--- src/rtl/prog_ram_loader_if.sv ---
// Byte-stream load port and CPU read port of the writable program store.
interface prog_ram_loader_if #(
  parameter int ADDR_W = 5
);
  logic              load_start;
  logic              load_end;
  logic              byte_valid;
  logic [7:0]        byte_data;
  logic              byte_ready;
  logic [ADDR_W-1:0] address;
  logic [7:0]        data_out;
  logic              busy;
  logic              load_done;
  logic [ADDR_W:0]   bytes_loaded;
  logic [7:0]        checksum;

  modport master (
    output load_start, load_end, byte_valid, byte_data, address,
    input  byte_ready, data_out, busy, load_done, bytes_loaded, checksum
  );

  modport slave (
    input  load_start, load_end, byte_valid, byte_data, address,
    output byte_ready, data_out, busy, load_done, bytes_loaded, checksum
  );
endinterface

--- src/rtl/prog_ram_loader.sv ---
// Writable program store loaded from a valid/ready byte stream; it serves NOPs to
// the CPU while a load runs, then pads the unloaded tail with NOPs.
module prog_ram_loader #(
  parameter int DEPTH  = 32,
  parameter int ADDR_W = 5
) (
  input  logic             clk,
  input  logic             rst,
  prog_ram_loader_if.slave bus
);

  typedef enum logic [1:0] {
    IDLE  = 2'd0,
    LOAD  = 2'd1,
    CLEAR = 2'd2,
    DONE  = 2'd3
  } state_t;

  localparam logic [ADDR_W-1:0] LAST_ADDR = ADDR_W'(DEPTH - 1);
  localparam logic [ADDR_W-1:0] PTR_ONE   = ADDR_W'(1);
  localparam logic [ADDR_W:0]   CNT_ONE   = (ADDR_W + 1)'(1);

  state_t            state_reg, state_next;
  logic [ADDR_W-1:0] wr_ptr_reg, wr_ptr_next;
  logic [ADDR_W:0]   count_reg, count_next;
  logic [7:0]        csum_reg, csum_next;
  logic              wr_en;
  logic [7:0]        wr_data;
  logic              busy_int;

  // Flop-based store: it must clear to NOPs asynchronously and be read without latency.
  logic [7:0] mem_reg [DEPTH];

  always_ff @(posedge clk or posedge rst) begin
    if (rst) begin
      state_reg  <= IDLE;
      wr_ptr_reg <= '0;
      count_reg  <= '0;
      csum_reg   <= '0;
    end else begin
      state_reg  <= state_next;
      wr_ptr_reg <= wr_ptr_next;
      count_reg  <= count_next;
      csum_reg   <= csum_next;
    end
  end

  always_comb begin
    state_next  = state_reg;
    wr_ptr_next = wr_ptr_reg;
    count_next  = count_reg;
    csum_next   = csum_reg;
    wr_en       = 1'b0;
    wr_data     = 8'h00;
    case (state_reg)
      IDLE, DONE: begin
        if (bus.load_start) begin
          state_next  = LOAD;
          wr_ptr_next = '0;
          count_next  = '0;
          csum_next   = '0;
        end
      end
      LOAD: begin
        if (bus.byte_valid) begin
          wr_en       = 1'b1;
          wr_data     = bus.byte_data;
          wr_ptr_next = wr_ptr_reg + PTR_ONE;
          count_next  = count_reg + CNT_ONE;
          csum_next   = csum_reg + bus.byte_data;
          // A full store wins over a simultaneous early end.
          if (wr_ptr_reg == LAST_ADDR) begin
            state_next = DONE;
          end else if (bus.load_end) begin
            state_next = CLEAR;
          end
        end else if (bus.load_end) begin
          state_next = CLEAR;
        end
      end
      CLEAR: begin
        wr_en       = 1'b1;
        wr_data     = 8'h00;
        wr_ptr_next = wr_ptr_reg + PTR_ONE;
        if (wr_ptr_reg == LAST_ADDR) begin
          state_next = DONE;
        end
      end
      default: state_next = IDLE;
    endcase
  end

  genvar gi;
  generate
    for (gi = 0; gi < DEPTH; gi++) begin : g_mem
      always_ff @(posedge clk or posedge rst) begin
        if (rst) begin
          mem_reg[gi] <= 8'h00;
        end else if (wr_en && wr_ptr_reg == ADDR_W'(gi)) begin
          mem_reg[gi] <= wr_data;
        end
      end
    end
  endgenerate

  assign busy_int         = (state_reg == LOAD) || (state_reg == CLEAR);
  assign bus.busy         = busy_int;
  assign bus.byte_ready   = (state_reg == LOAD);
  assign bus.load_done    = (state_reg == DONE);
  assign bus.bytes_loaded = count_reg;
  assign bus.checksum     = csum_reg;
  // The CPU sees NOPs for the whole load so it never runs a half-written program.
  assign bus.data_out     = busy_int ? 8'h00 : mem_reg[bus.address];

endmodule
--- src/flat_wrapper.sv ---
// flat-port wrapper written by rule: the top's interface ports become plain ports
module prog_ram_loader_flat 
#(
  parameter int DEPTH  = 32,
  parameter int ADDR_W = 5
)
  (clk, rst, bus_load_start, bus_load_end, bus_byte_valid, bus_byte_data, bus_address, bus_byte_ready, bus_data_out, bus_busy, bus_load_done, bus_bytes_loaded, bus_checksum);
  prog_ram_loader_if #(.ADDR_W(ADDR_W)) bus_i ();
  input  logic clk;
  input  logic rst;
  input wire logic [$bits(bus_i.load_start)-1:0] bus_load_start;
  input wire logic [$bits(bus_i.load_end)-1:0] bus_load_end;
  input wire logic [$bits(bus_i.byte_valid)-1:0] bus_byte_valid;
  input wire logic [$bits(bus_i.byte_data)-1:0] bus_byte_data;
  input wire logic [$bits(bus_i.address)-1:0] bus_address;
  output wire logic [$bits(bus_i.byte_ready)-1:0] bus_byte_ready;
  output wire logic [$bits(bus_i.data_out)-1:0] bus_data_out;
  output wire logic [$bits(bus_i.busy)-1:0] bus_busy;
  output wire logic [$bits(bus_i.load_done)-1:0] bus_load_done;
  output wire logic [$bits(bus_i.bytes_loaded)-1:0] bus_bytes_loaded;
  output wire logic [$bits(bus_i.checksum)-1:0] bus_checksum;
  assign bus_i.load_start = bus_load_start;
  assign bus_i.load_end = bus_load_end;
  assign bus_i.byte_valid = bus_byte_valid;
  assign bus_i.byte_data = bus_byte_data;
  assign bus_i.address = bus_address;
  assign bus_byte_ready = bus_i.byte_ready;
  assign bus_data_out = bus_i.data_out;
  assign bus_busy = bus_i.busy;
  assign bus_load_done = bus_i.load_done;
  assign bus_bytes_loaded = bus_i.bytes_loaded;
  assign bus_checksum = bus_i.checksum;
  prog_ram_loader #(.DEPTH(DEPTH), .ADDR_W(ADDR_W)) u_core (.clk(clk), .rst(rst), .bus(bus_i));
endmodule
--- config.mk ---
export PLATFORM = asap7
export DESIGN_NAME = prog_ram_loader_flat
export DESIGN_NICKNAME = d
export VERILOG_FILES = /design/src/rtl/prog_ram_loader_if.sv /design/src/rtl/prog_ram_loader.sv /design/src/flat_wrapper.sv
export SDC_FILE = /design/constraint.sdc
export NUM_CORES = 1
export LEC_CHECK = 0
export BUFFER_PORTS_ARGS = -buffer_cell BUFx4_ASAP7_75t_R
export CAP_MARGIN = 20
export CORE_UTILIZATION = 65
export CORNER = TC
export CTS_CLUSTER_SIZE = 30
export DETAILED_ROUTE_END_ITERATION = 6
export PLACE_DENSITY = 0.85
export SLEW_MARGIN = 10
export SYNTH_ARGS = -nofsm -noshare
export SYNTH_HDL_FRONTEND = slang
export SYNTH_SLANG_ARGS = --single-unit
--- constraint.sdc ---
# times in ps, capacitances in fF
create_clock -name clk -period 1800 [get_ports clk]
set_clock_uncertainty 15 [all_clocks]
set_input_delay 90 -clock clk [delete_from_list [all_inputs] [get_ports clk]]
set_output_delay 90 -clock clk [all_outputs]
set_load 0.5 [all_outputs]
======== Yosys cells after proc, flatten, opt, wreduce, memory -nomap -nowiden ========
Cells that the tools add are included.
W data, S select, Z words.
word-level totals
  register bits ........................... 277
  bits in latches ......................... 0
  bits in writable memories ............... 0
  bits in read-only memories .............. 0
  bits of input ports ..................... 18
  output and inout port bits .............. 25
  word-level logic and storage cells ...... 141
  memories kept ........................... 0
operators by class
  add/subtract/negate cells ............... 3
  $mul .................................... 0
  div/mod/pow operators ................... 0
  $lt $le $gt $ge ......................... 1
  equality and inequality tests ........... 37
  shifts and indexed selects .............. 0
  mux-type cells .......................... 23
  bitwise operators ....................... 1
  reductions and logical operators ........ 40
operators with widths
  cell                   number
  $eq A5 B5 Y1 const B   16
  $mux W8                7
  $bmux W8 S5            1
  $eq A5 B4 Y1 const B   8
  $logic_and A1 B1 Y1    32
  $eq A5 B3 Y1 const B   4
  $pmux W8 S2            1
  $pmux W5 S3            1
  $mux W6                2
  $pmux W6 S2            1
  $eq A5 B2 Y1 const B   2
  $mux W2                5
  $mux W5                2
  $add A8 B8 Y8          1
  $add A6 B1 Y6 const B  1
  $ge A6 B6 Y1 const B   1
  $not A5 Y6             1
  $pmux W2 S3            1
  $add A5 B1 Y5 const B  1
  $eq A5 B1 Y1 const B   1
  $logic_not A5 Y1       1
  $eq A2 B2 Y1 const B   2
  $ne A2 B2 Y1 const B   2
  $reduce_and A2 Y1      2
  9 further kinds        9

======== Logic depth before layout (Yosys ltp) ========
Gate-level depths: netlist of the first run.
  depth after elaboration ................. 5
  depth in mapped cells ................... 10
  mapped depth without buffers ............ 10

======== Least setup slack after synthesis of the first run ========
OpenSTA, ideal clock, no wires.
  path kind ............................... input to output
  start ................................... input port bus_address[1]
  end ..................................... output port bus_data_out[0]
  arrival ................................. 309.5 ps
  required time ........................... 1695.0 ps
  setup slack ............................. 1385.5 ps
  stages .................................. 9
  buffers on the path ..................... 4
  path through ............................ BUFx2 BUFx3 BUFx3 BUFx3 NAND2x1 OA211x2 OR3x1 AO21x1 AND4x1
on the way
  word-level cells in the longest chain between the ends .. 5
RTL lines
  item                                         line                    RTL
  start: declaration                           flat_wrapper.sv:15      input wire logic [$bits(bus_i.address)-1:0] bus_address;
  $not A5 Y6 (implied by the code)             prog_ram_loader.sv:113  assign bus.data_out = busy_int ? 8'h00 : mem_reg[bus.address];
  $bmux W8 S5                                  prog_ram_loader.sv:113
  $mux W8 (implied by the code) (2 in series)  prog_ram_loader.sv:113
  $mux W8                                      prog_ram_loader.sv:113
  end: declaration                             flat_wrapper.sv:17      output wire logic [$bits(bus_i.data_out)-1:0] bus_data_out;
Every way passes these cells. The select of a mux whose other input is x is not followed.

======== Final worst setup path of the first run ========
  start ................................... input port bus_address[0]
  end ..................................... output port bus_data_out[1]
The elaborated chain is that of the path after synthesis.

==> impl_summary.md, run 1 <==
Outcome
The run finished, with violations left. The checks that failed: slew limit.

Worst setup path
At the worst endpoint, the arrival time is 516 ps. The reg-to-reg endpoint is u_core.mem_reg[177]$_DFFE_PP0P_. Data on the critical path is required at its endpoint by 1695 ps. The worst setup path is captured at an output pin. The worst setup path is launched from an input pin. The worst setup slack for register-to-register paths is 1338 ps.

Following the worst setup path forward leads to its endpoint at bus_data_out[1]. In this run the worst path has a maximum fanout of 65. In this run the worst setup path begins at bus_address[0]. The number of cells on the worst reg-to-reg path is 7. By startpoint and endpoint, the worst setup path is classified as in -> out. The start of the worst register-to-register path is u_core.state_reg[0]$_DFFE_PP0P_.

Clocking
The clock insertion delay at the later pin of the skew report is 96 ps. The total clock buffers created by CTS is 35. Clock tree synthesis selected as its root buffer the cell BUFx4_ASAP7_75t_R. TritonCTS built the clock tree. The clock net sink count is 277.

The post-cts resize count is 0. The number of buffers inserted to repair setup after CTS is 0. The number of H-tree levels is 2.

The clock passes through at most 3 buffers. The clock transition at the registers of the reported paths is 15 ps. The hold buffer count at CTS is 0.

Power and ir drop
For this design the static power due to leakage is 179 nW. Power spread over the standard cell area amounts to 2070 mW/mm2. The worst-case IR drop observed on VDD is 0.000727 V. The design draws 505 uW.

Floorplanning
43 I/O pins were placed. The initialized floorplan defines 68 standard-cell rows. The die is 20.6 um wide. The vertical die dimension is 20.6 um. The initial utilization of the core area, before any placement, comes to 0.662. The core outline area is 341 um2.

The die area is 426 um2.

Global route
Summed over all layers, the global routing overflow is 0. Across every metal layer, demand over resource in global routing totals 0.138. The number of global-route vias before repair is 13.9k.

The pin count of the biggest net entering global routing is 158. The wire length of the first global-routing pass is 7.59 mm.

Synth
The prevailing post-synth register cell is DFFASRHQNx1_ASAP7_75t_R. Sorting the synthesized cells by how often they occur yields NAND2x1_ASAP7_75t_R, DFFASRHQNx1_ASAP7_75t_R, OA21x2_ASAP7_75t_R, INVx1_ASAP7_75t_R, OA211x2_ASAP7_75t_R. The register bit total from synthesis is 277. The number of warnings issued by yosys is 1. The largest area contributor in the synthesized netlist is DFFASRHQNx1_ASAP7_75t_R.

Of the total synthesized cell area, the portion taken by XOR and XNOR cells is 0.00711. In the synthesized netlist the async set-or-reset flop fraction comes to 1.00. The average instance in the mapped netlist occupies 0.137 um2. The dominant combinational cell family by area after synthesis is simple AND/OR/NAND/NOR gates.

By area the synthesized netlist is led by DFFASRHQNx1_ASAP7_75t_R, NAND2x1_ASAP7_75t_R, OA21x2_ASAP7_75t_R. Of the synthesized area, sequential elements account for 0.465. The area share of the largest cell type after synthesis is 0.465. The synthesized-area fraction occupied by adder cells is 0.00381. The area fraction in compound gates after synthesis is 0.204. The cell area after technology mapping is 226 um2.

The number of instances in the synthesized netlist is 1,642. Counting distinct cell types in the post-synthesis netlist gives 35. The library cell with the highest instance count after synthesis is NAND2x1_ASAP7_75t_R. The basic-gate share of the synthesized area counting and, or, nand and nor cells is 0.232.

Placed design
During placement, the flow inserted port buffers numbering 42. Prior to clock tree synthesis, the placed netlist has a worst setup slack of 1203 ps. The congestion estimate from routability-driven global placement came to 0.608.

After legalization and detailed placement, the total HPWL measured 3.08 mm.

STA
The clock period could shrink to 621 ps. The count of endpoints failing hold in the final timing report is 0. The smallest setup slack after layout is 1179 ps. Hold timing on the final database bottoms out at a slack of 16.0 ps.

Static timing analysis puts the maximum clock frequency at 1610 MHz. The post-route clock period utilization is 0.345. Setup violations remaining at the end of the flow were counted as 0.

In the final timing run, aggregate negative setup slack is 0 ps. The worst-margin pin slew is 358 ps. The number of pins exceeding their max-slew limit in the final report came to 57. Setup repair after global routing left no endpoint under its margin.

The worst pin sits at a relative slew slack of -0.118.

Cells and area
The layout overhead on the synthesized area is 7.98%. The total inserted antenna cells is 0. The flip-flop count of the largest register after layout is 256. The number of nets in the layout is 1,873. The fraction of layout cells with a size suffix above 1 is 0.250.

Hold path
The min-delay analysis places its worst path in the category in -> async.

Routing
The total wire length after detailed routing is 4.94 mm. In the detailed route, the total length drawn on M3 is 2.46 mm. The starting DRC count in detailed routing is 554.

The detailed router placed 16.0k vias in this run. The via density per instance is 7.96. The M4 layer wire length in the routed design is 767 um. In the routed design, unresolved DRC markers number 0. The remaining antenna violation count after routing is 0. The sum of routed wire segments on M2 is 1.60 mm.

For this run, the detailed router's first-pass iteration total came to 4. Dividing the detail-routed wire length by the instance count gives 2.46 um.

Run
The tool flagged a number of max-cap violations equal to 0.
==> through the flow <==
| step | cell area [um2] | util | instances |
|---|---|---|---|
| 2_1_floorplan | 238 | - | 1918 |
| 3_3_place_gp | 234 | 0.687 | 1952 |
| 3_5_place_dp | 234 | 0.687 | 1952 |
| 4_1_cts | 243 | 0.713 | 2010 |
| 5_1_grt | 244 | 0.714 | 2011 |
| 6_report | 244 | 0.714 | 2011 |
==> routing by layer <==
metal,track usage,share of wire,up-vias
M5,0.0242,0.024,0
M2,0.344,0.32,8864
M3,0.279,0.50,1428
M4,0.0300,0.16,117
M7,0,0,-
M1,-,-,5608
M6,0,0,0
==> cell families after synthesis <==
kind of cell / Yosys count
other cells: 1
compound gates: 444
flops: 277
buf+inv: 316
simple gates: 588
xor+xnor: 10
fa+ha+maj: 6
==> power by group <==
part / switching, mW / internal, mW
Combinational: 0.0921 / 0.0741
Clock: 0.0646 / 0.0929
Sequential: 0.0216 / 0.159
Total: 0.178 / 0.326
==> final cells by class <==
| cell class | count | area [um2] |
|---|---|---|
| tap | 136 | 3.97 |
| fill | 1785 | 97.4 |
| tie | 277 | 12.1 |
| clock buffer | 57 | 8.88 |
| clock inverter | 1 | 0.0729 |
| multi-input combinational | 1048 | 101 |
| sequential | 277 | 105 |
| inverter | 165 | 7.32 |
| timing repair buffer | 50 | 5.55 |
==> placed cells by master, fill, tap and decap left out, drive strengths merged, types with 13 or more instances in the layout <==
cell type  netlist  routed
NAND2          330     330
INV            165     166
BUF            151     107
OA21           176     176
AND4            13      13
OA211          134     134
AO21           116     116
AND2            18      18
TIEHI            1     277
DFFASRHQN      277     277
AND3            92      92
OR3             78      78
OR4             15      15
NOR2            31      31
==> critical path: stages <==
cell                 delay [ps]
BUFx4_ASAP7_75t_R            59
INVx1_ASAP7_75t_R            77
BUFx3_ASAP7_75t_R            61
OA211x2_ASAP7_75t_R          67
OR3x1_ASAP7_75t_R            32
AND3x1_ASAP7_75t_R           19
OA21x2_ASAP7_75t_R           24
OA21x2_ASAP7_75t_R           26
BUFx4_ASAP7_75t_R            25
==> how the worst min path moves through the flow <==
stage / start / to / cells after the start
final: rst / u_core.mem_reg[226]$_DFFE_PP0P_ / 2
after global routing: bus_load_start / u_core.state_reg[1]$_DFFE_PP0P_ / 3
after CTS: bus_load_start / u_core.state_reg[1]$_DFFE_PP0P_ / 3
after detailed placement: u_core.bus.checksum[7]$_DFFE_PP0P_ / u_core.bus.checksum[7]$_DFFE_PP0P_ / 1
after global placement: u_core.bus.checksum[7]$_DFFE_PP0P_ / u_core.bus.checksum[7]$_DFFE_PP0P_ / 1
after floorplan: u_core.bus.checksum[7]$_DFFE_PP0P_ / u_core.bus.checksum[7]$_DFFE_PP0P_ / 1
No activity file was read; power rests on OpenSTA's default activity.
==> run 2: changes to the inputs <==
Settings changed: ABC_AREA set to 1, CORE_UTILIZATION 65 to 63, PLACE_DENSITY 0.85 to 0.82.
Clock period 1800 ps to 650 ps, I/O delays scaled along.
==> impl_summary.md, run 2 <==
Clocking
CTS built an H-tree with a depth of 2. Gates resized during post-CTS repair numbered 0. The clock transition at the registers of the reported paths is 16 ps. The TritonCTS clock tree is built. Clock latency on the worst-skew pair, taken at its later pin, is 98 ps.

Counting along the longest clock path gives a buffer depth of 3. The clock net sink count is 277. The tree is rooted in a BUFx4_ASAP7_75t_R. TritonCTS created 35 clock buffers.

Floorplanning
The die area is 470 um2. For this configuration, the core starts out at a cell density of 0.640. In this run the count of I/O pins placed on the die edge is 43.

The initialized floorplan defines 72 standard-cell rows. The vertical die dimension is 21.7 um. The die extent in x is 21.7 um. The core outline area is 381 um2.

Worst setup path
The critical path ends at u_core.mem_reg[187]$_DFFE_PP0P_. The maximum fanout along the worst path is 23. In this run the critical register-to-register path is captured at u_core.mem_reg[187]$_DFFE_PP0P_. The start of the worst register-to-register path is u_core.state_reg[0]$_DFFE_PP0P_. The most critical setup path has its startpoint at u_core.state_reg[0]$_DFFE_PP0P_. STA classifies the critical path endpoint as a register. The data required time of the critical path is 710 ps. For flop-to-flop paths, the worst setup slack is 171 ps. By instance count, the cell type seen most on the critical path is NOR2x2_ASAP7_75t_R. Traced cell by cell, the critical path runs through INVx2 -> AND3x2 -> NOR2x2 -> NOR2x2 -> NAND2x1 -> NOR2x1 -> AO21x1. For the worst flop-to-flop path, the logic depth is 7.

The data arrival time of the critical path is 538 ps. The setup path with the least slack is of type reg -> reg. STA classifies the critical path startpoint as a register. The slowest stage of the critical path belongs to the cell NAND2x1_ASAP7_75t_R. For this run, the slowest stage of the critical path takes 95 ps.

Cells and area
In the final layout, the share of cells above drive strength 1 is 0.115. After the last flow step, the layout net total stands at 2,184. After the flow finishes, the layout carries non-filler instances totaling 2,331. The top cell types in the final layout, fill and taps aside, are INVx1_ASAP7_75t_R, NOR2x1_ASAP7_75t_R, DFFASRHQNx1_ASAP7_75t_R, TIEHIx1_ASAP7_75t_R, NAND2x1_ASAP7_75t_R. 0 antenna diodes ended up in the layout. Fill cells in the final layout number 2,006. Leaving out fill and tap cells, the most frequent cell in the layout is INVx1_ASAP7_75t_R. The layout overhead on the synthesized area is 9.62%. The flip-flop count of the largest register after layout is 256.

Synth
The largest total area in the synthesized netlist belongs to DFFASRHQNx1_ASAP7_75t_R. The portion of the post-synthesis area used by sequential elements is 0.431. After synthesis the netlist holds a flip-flop and latch count of 277. The proportion of synthesized flip-flops having asynchronous set or reset is 1.00. Synthesis produced 1,874 cells. The count of unique library cells instantiated by Yosys is 31. The cell area after technology mapping is 244 um2. By count the netlist is led by INVx1_ASAP7_75t_R, NOR2x1_ASAP7_75t_R, DFFASRHQNx1_ASAP7_75t_R, NAND2x1_ASAP7_75t_R, AO21x1_ASAP7_75t_R. After synthesis, the mean cell area works out to 0.130 um2.

In the post-synthesis netlist, the cell with the most instances is INVx1_ASAP7_75t_R. Of the post-synthesis cell area, the dominant cell type holds 0.431. Sorting the synthesized cells by area gives the leading types as DFFASRHQNx1_ASAP7_75t_R, NOR2x1_ASAP7_75t_R, NAND2x1_ASAP7_75t_R.

Among all flip-flop cells after synthesis, the most frequent one is DFFASRHQNx1_ASAP7_75t_R. The number of warnings issued by yosys is 1.

Hold path
The min-delay analysis places its worst path in the category in -> reg. The number of cells traversed by the worst hold path is 7.

STA
Dividing the final minimum period by the clock period gives 0.736. Adding up every negative setup slack in the final design gives 0 ps. The count of endpoints failing hold in the final timing report came to 0. The worst slew margin relative to its limit is 0.173. The number of pins exceeding their max-slew limit in the final report is 0.

Across all hold checks on the routed design, the worst slack comes to 3.91 ps. Setup repair after global routing left no endpoint under its margin. At the pin with the least slew margin, the transition time is 265 ps.

Setup violations remaining at the end of the flow were counted as 0. Static timing analysis puts the maximum clock frequency at 2090 MHz. For the finished layout, the period the worst path requires is 479 ps.

Power and ir drop
IR analysis of the VDD net gives a maximum drop of 0.00269 V. The total power divided by cell area is 4680 mW/mm2. In this run the static leakage power is 192 nW.

Placed design
The placed wire-length estimate is 3.21 mm. The final weighted congestion in routability-driven placement is 0.575. Counting tap cells, the placed design contains a total of 2,237 instances. Input and output buffers added on the ports amount to 42.

Routing
The average routed wire per standard cell is 2.17 um. The starting DRC count in detailed routing is 440. The overall via count from detail_route is 16.7k. In the routed design, unresolved DRC markers number 0. The number of optimization iterations in the first detailed-route pass is 4.

In the routed layout, each cell is associated on average with a via count of 7.18. In this run the remaining antenna-violating nets after routing total 0. Wires add up to 5.06 mm.

Global route
The wire length of the first global-routing pass is 7.96 mm. Entering global routing, the biggest net connects 130 pins. In the global route stage, overall resource usage came out at 0.130. The number of global-route vias before repair was 15.1k. The total grt overflow is 0.

Run
The number of maximum-capacitance constraint violations is 0.

Outcome
The run finished with clean final reports.
[run 2: cell types whose count changed after synthesis, sizes merged, moves of 78 or more]
| cell | change |
|---|---|
| AND3 | -78 |
| AO21 | +149 |
| AOI21 | +162 |
| INV | +130 |
| NOR2 | +252 |
| OA21 | -168 |
| OA211 | -133 |
| OAI21 | +102 |
| OR3 | -78 |
[run 2: layer usage]
| metal | part of all wire | routed length (um) | GRT usage |
|---|---|---|---|
| M3 | 0.50 | 2550 | 0.267 |
| M6 | 0 | 0 | 0 |
| M7 | 0 | 0 | 0 |
| M2 | 0.34 | 1700 | 0.330 |
| M4 | 0.15 | 737 | 0.0234 |
| M5 | 0.015 | 77 | 0.0177 |
[run 2: area by class of cell]
cell class / count / area (um2) / area share
tap: 144 / 4.20 / 0.0157
sequential: 277 / 105 / 0.393
inverter: 295 / 13.1 / 0.0491
timing repair buffer: 96 / 8.75 / 0.0327
multi-input combinational: 1183 / 115 / 0.430
clock buffer: 59 / 9.03 / 0.0338
tie: 277 / 12.1 / 0.0453
[run 2: critical path: cells and delay by family, from the launching register on]
family,cells,cell delay [ps]
AND/OR/NAND/NOR,5,300
flip-flops,1,77
buffers and inverters,1,20
AO/OA/AOI/OAI,1,21
[run 2: through the flow]
| stage | total power [mW] | area, um2 | util | worst slack [ps] |
|---|---|---|---|---|
| after floorplan | 0.749 | 256 | - | 228 |
| after detailed placement | 0.798 | 256 | 0.671 | 186 |
| final | 1.25 | 267 | 0.701 | 171 |
| after global placement | 0.791 | 256 | 0.671 | 195 |
| after global routing | 1.29 | 267 | 0.701 | 158 |
| after CTS | 1.25 | 267 | 0.701 | 182 |
[run 2: worst min-delay path by stage]
stage,start,endpoint,slack [ps]
3_5_place_dp,rst,u_core.mem_reg[78]$_DFFE_PP0P_,45
4_1_cts,bus_byte_data[4],u_core.bus.checksum[5]$_DFFE_PP0P_,1
6_report,bus_byte_data[4],u_core.bus.checksum[5]$_DFFE_PP0P_,4
3_3_place_gp,rst,u_core.mem_reg[70]$_DFFE_PP0P_,47
2_1_floorplan,bus_load_end,u_core.state_reg[1]$_DFFE_PP0P_,31
5_1_grt,bus_byte_data[4],u_core.bus.checksum[4]$_DFFE_PP0P_,2
[run 2: cell families (layout without fill, tap and decap cells)]
family,after synthesis,count (layout),synth area share
other cells,1,277,0.000179
flops,277,277,0.431
fa+ha+maj,1,1,0.000837
xor+xnor,9,9,0.00592
simple gates,617,617,0.229
buf+inv,413,450,0.0972
compound gates,556,556,0.236
[run 2: power by group]
group          switching, mW  leakage [nW]  total [mW]  internal [mW]
combinational          0.274           141       0.409          0.135
clock                  0.180          12.0       0.440          0.259
sequential            0.0269          39.6       0.400          0.373
[run 2: timing repair]
item,4_1_cts,5_1_grt
endpoints found under the hold margin,113,0
setup buffers,0,0
hold buffers,35,0
==> run 3: changes to the inputs <==
Clock period 650 ps to 490 ps, I/O delays scaled along.
==> impl_summary.md, run 3 (synthesized netlist as in run 2, its figures left out) <==
Outcome
The flow ran to the end, and the final reports show no timing, DRC or antenna violations.

STA
Of the available clock period, the critical path in the final layout requires 0.871. The final total negative setup slack is 0 ps. The worst-margin pin slew is 236 ps.

Setup slack closes at 63.0 ps. The number of pins exceeding their max-slew limit in the final report was 0. Counting I/O delays and the setup requirement, the final critical path takes 427 ps. Measured against its own limit, the worst slew margin works out to 0.264.

Derived from the worst setup path, the maximum achievable clock frequency is 2340 MHz. Setup repair after global routing left no endpoint under its margin. Setup violations remaining at the end of the flow were counted as 0.

The count of endpoints failing hold in the final timing report is 0.

Routing
The detailed router finished its first iteration with 391 violations. The remaining design rule violation count is 0. In this run the remaining antenna-violating nets after routing total 0. Detailed routing inserted a total of 16.7k vias. The via density per instance is 7.08.

The total wire length after detailed routing is 4.91 mm. The number of optimization iterations in the first detailed-route pass is 4. After detailed routing, the average wire length per cell comes to 2.09 um.

Global route
The wire length of the first global-routing pass is 7.88 mm. The total overflow left after global routing is 0. The overall routing resource usage is 0.127. The pin count of the biggest net entering global routing is 122. The number of global-route vias before repair is 15.3k.

Floorplanning
For this design the top-level I/O count stands at 43. The core outline area is 381 um2. The die is 21.7 um wide. The vertical die dimension is 21.7 um. The count of standard-cell rows is 72.

The initial utilization of the core area, before any placement, comes to 0.640. The die area is 470 um2.

Clocking
In this run the number of H-tree levels came out at 2. The clock insertion delay at the later pin of the skew report is 95 ps. Counting along the longest clock path gives a buffer depth of 3. The total clock buffers created by CTS is 35.

The clock transition at the registers of the reported paths is 15 ps. TritonCTS built the clock tree. CTS saw 277 sinks. After clock tree synthesis, the setup repair step added 0 buffers. The root buffer cell is BUFx4_ASAP7_75t_R.

Worst setup path
The worst setup path is launched from an input pin. For the worst setup path, the data arrival time is 388 ps. The data required time of the critical path is 451 ps. Walking the worst path, the cells encountered are BUFx5 -> INVx4 -> BUFx10 -> NAND2x1 -> AOI21x1 -> OAI21x1 -> AOI21x1 -> OAI21x1 -> AOI21x1 -> BUFx4.

Counting buffers and inverters, the worst setup path is 10 cells deep. For this design, the slowest cell found on the critical path is BUFx5_ASAP7_75t_R. In this run the critical register-to-register path is launched from u_core.state_reg[0]$_DFFE_PP0P_. STA classifies the critical path endpoint as an output pin. Counting stages on the worst path, the most repeated cell is AOI21x1_ASAP7_75t_R. For flop-to-flop paths, the worst setup slack is 71 ps. The maximum fanout along the worst path is 50.

The length in cells of the worst reg-to-reg path is 7. On the critical path the largest part of the delay comes from buffers and inverters. The start-to-end type of the worst setup path is in -> out. The buffers plus inverters on the worst setup path is 4. In this design, the stage delay of the slowest critical-path cell is 60 ps. The reg-to-reg endpoint is u_core.mem_reg[191]$_DFFE_PP0P_.

Placed design
Port buffering added 42 buffers. Timing analysis after detailed placement gives a worst setup slack of 76.3 ps. The area of placed instances is 257 um2.

The placed wire-length estimate is 3.14 mm. Routability-driven placement finished with a final weighted congestion of 0.572.

Cells and area
In the layout the commonest cells are INVx1_ASAP7_75t_R, NOR2x1_ASAP7_75t_R, DFFASRHQNx1_ASAP7_75t_R, TIEHIx1_ASAP7_75t_R, NAND2x1_ASAP7_75t_R. The flip-flop count of the largest register after layout is 256. The total inserted antenna cells is 0.

After filler insertion, the fill cell instance count of the layout stands at 1,978. In the final layout, the share of cells above drive strength 1 is 0.123. For this run, the share of the core covered by cells in the final layout is 0.707. Leaving out fill and tap cells, the most frequent cell in the layout is INVx1_ASAP7_75t_R. Summing all non-filler instances in the final layout gives an area of 269 um2. The layout overhead on the synthesized area is 10.5%.

The number of nets in the layout is 2,202.

Power and ir drop
Dividing total power by cell area gives a power density of 6210 mW/mm2. The worst IR drop on VDD is 0.00343 V. The analysis attributes to cell leakage a power of 195 nW.

Hold path
The min-delay analysis places its worst path in the category in -> async.

Run
Across the run, the number of max-cap violations was 0.
run 3: cell count changes in the layout (fill, tap and decap cells not counted):
| cell | before | now |
|---|---|---|
| BUFx2_ASAP7_75t_R | 45 | 55 |
| BUFx8_ASAP7_75t_R | 41 | 46 |
| BUFx10_ASAP7_75t_R | 4 | 3 |
| BUFx6f_ASAP7_75t_R | 2 | 5 |
| BUFx3_ASAP7_75t_R | 16 | 20 |
run 3: what timing repair did:
item / CTS / global route
hold buffers: 43 / 1
endpoints found under the hold margin: 142 / 2
setup endpoints to repair: 0 / 0
run 3: power by group:
part / internal [mW] / total (mW) / switching, mW
Clock: 0.350 / 0.587 / 0.237
Sequential: 0.495 / 0.531 / 0.0360
Combinational: 0.188 / 0.554 / 0.366
run 3: worst min-delay path: stages:
cell and delay [ps]:
BUFx2_ASAP7_75t_R 15, BUFx2_ASAP7_75t_R 17, BUFx4_ASAP7_75t_R 24, BUFx2_ASAP7_75t_R 24, INVx8_ASAP7_75t_R 10, BUFx10_ASAP7_75t_R 32
run 3: routing by layer:
metal | track usage | wire length [um]
M7 | 0 | 0
M6 | 0 | 0
M5 | 0.0166 | 71
M4 | 0.0262 | 638
M3 | 0.269 | 2520
M2 | 0.309 | 1680
run 3: how the worst max path moves through the flow:
stage	slack [ps]	startpoint	endpoint
2_1_floorplan	76	rst	u_core.bus.bytes_loaded[0]$_DFFE_PP0P_
3_3_place_gp	79	bus_address[0]	bus_data_out[5]
3_5_place_dp	76	bus_address[0]	bus_data_out[3]
4_1_cts	75	bus_address[0]	bus_data_out[3]
5_1_grt	55	bus_address[0]	bus_data_out[7]
6_report	63	bus_address[0]	bus_data_out[1]
run 3: cell type report:
cell class	count	area, um2	area share
Multi-Input combinational cell	1183	115	0.427
Tap cell	144	4.20	0.0156
Sequential cell	277	105	0.390
Clock buffer	62	9.26	0.0344
Timing Repair Buffer	114	10.7	0.0397
Inverter	295	13.1	0.0487
Tie cell	277	12.1	0.0450
run 3: per-stage QoR:
step / hold slack (ps) / total power [mW] / cells
final: 7.62 / 1.67 / 2352
after global routing: 6.29 / 1.72 / 2352
after CTS: 0.656 / 1.67 / 2351
after detailed placement: 49.2 / 1.06 / 2246
after global placement: 48.6 / 1.05 / 2246
after floorplan: 23.1 / 0.993 / 2150
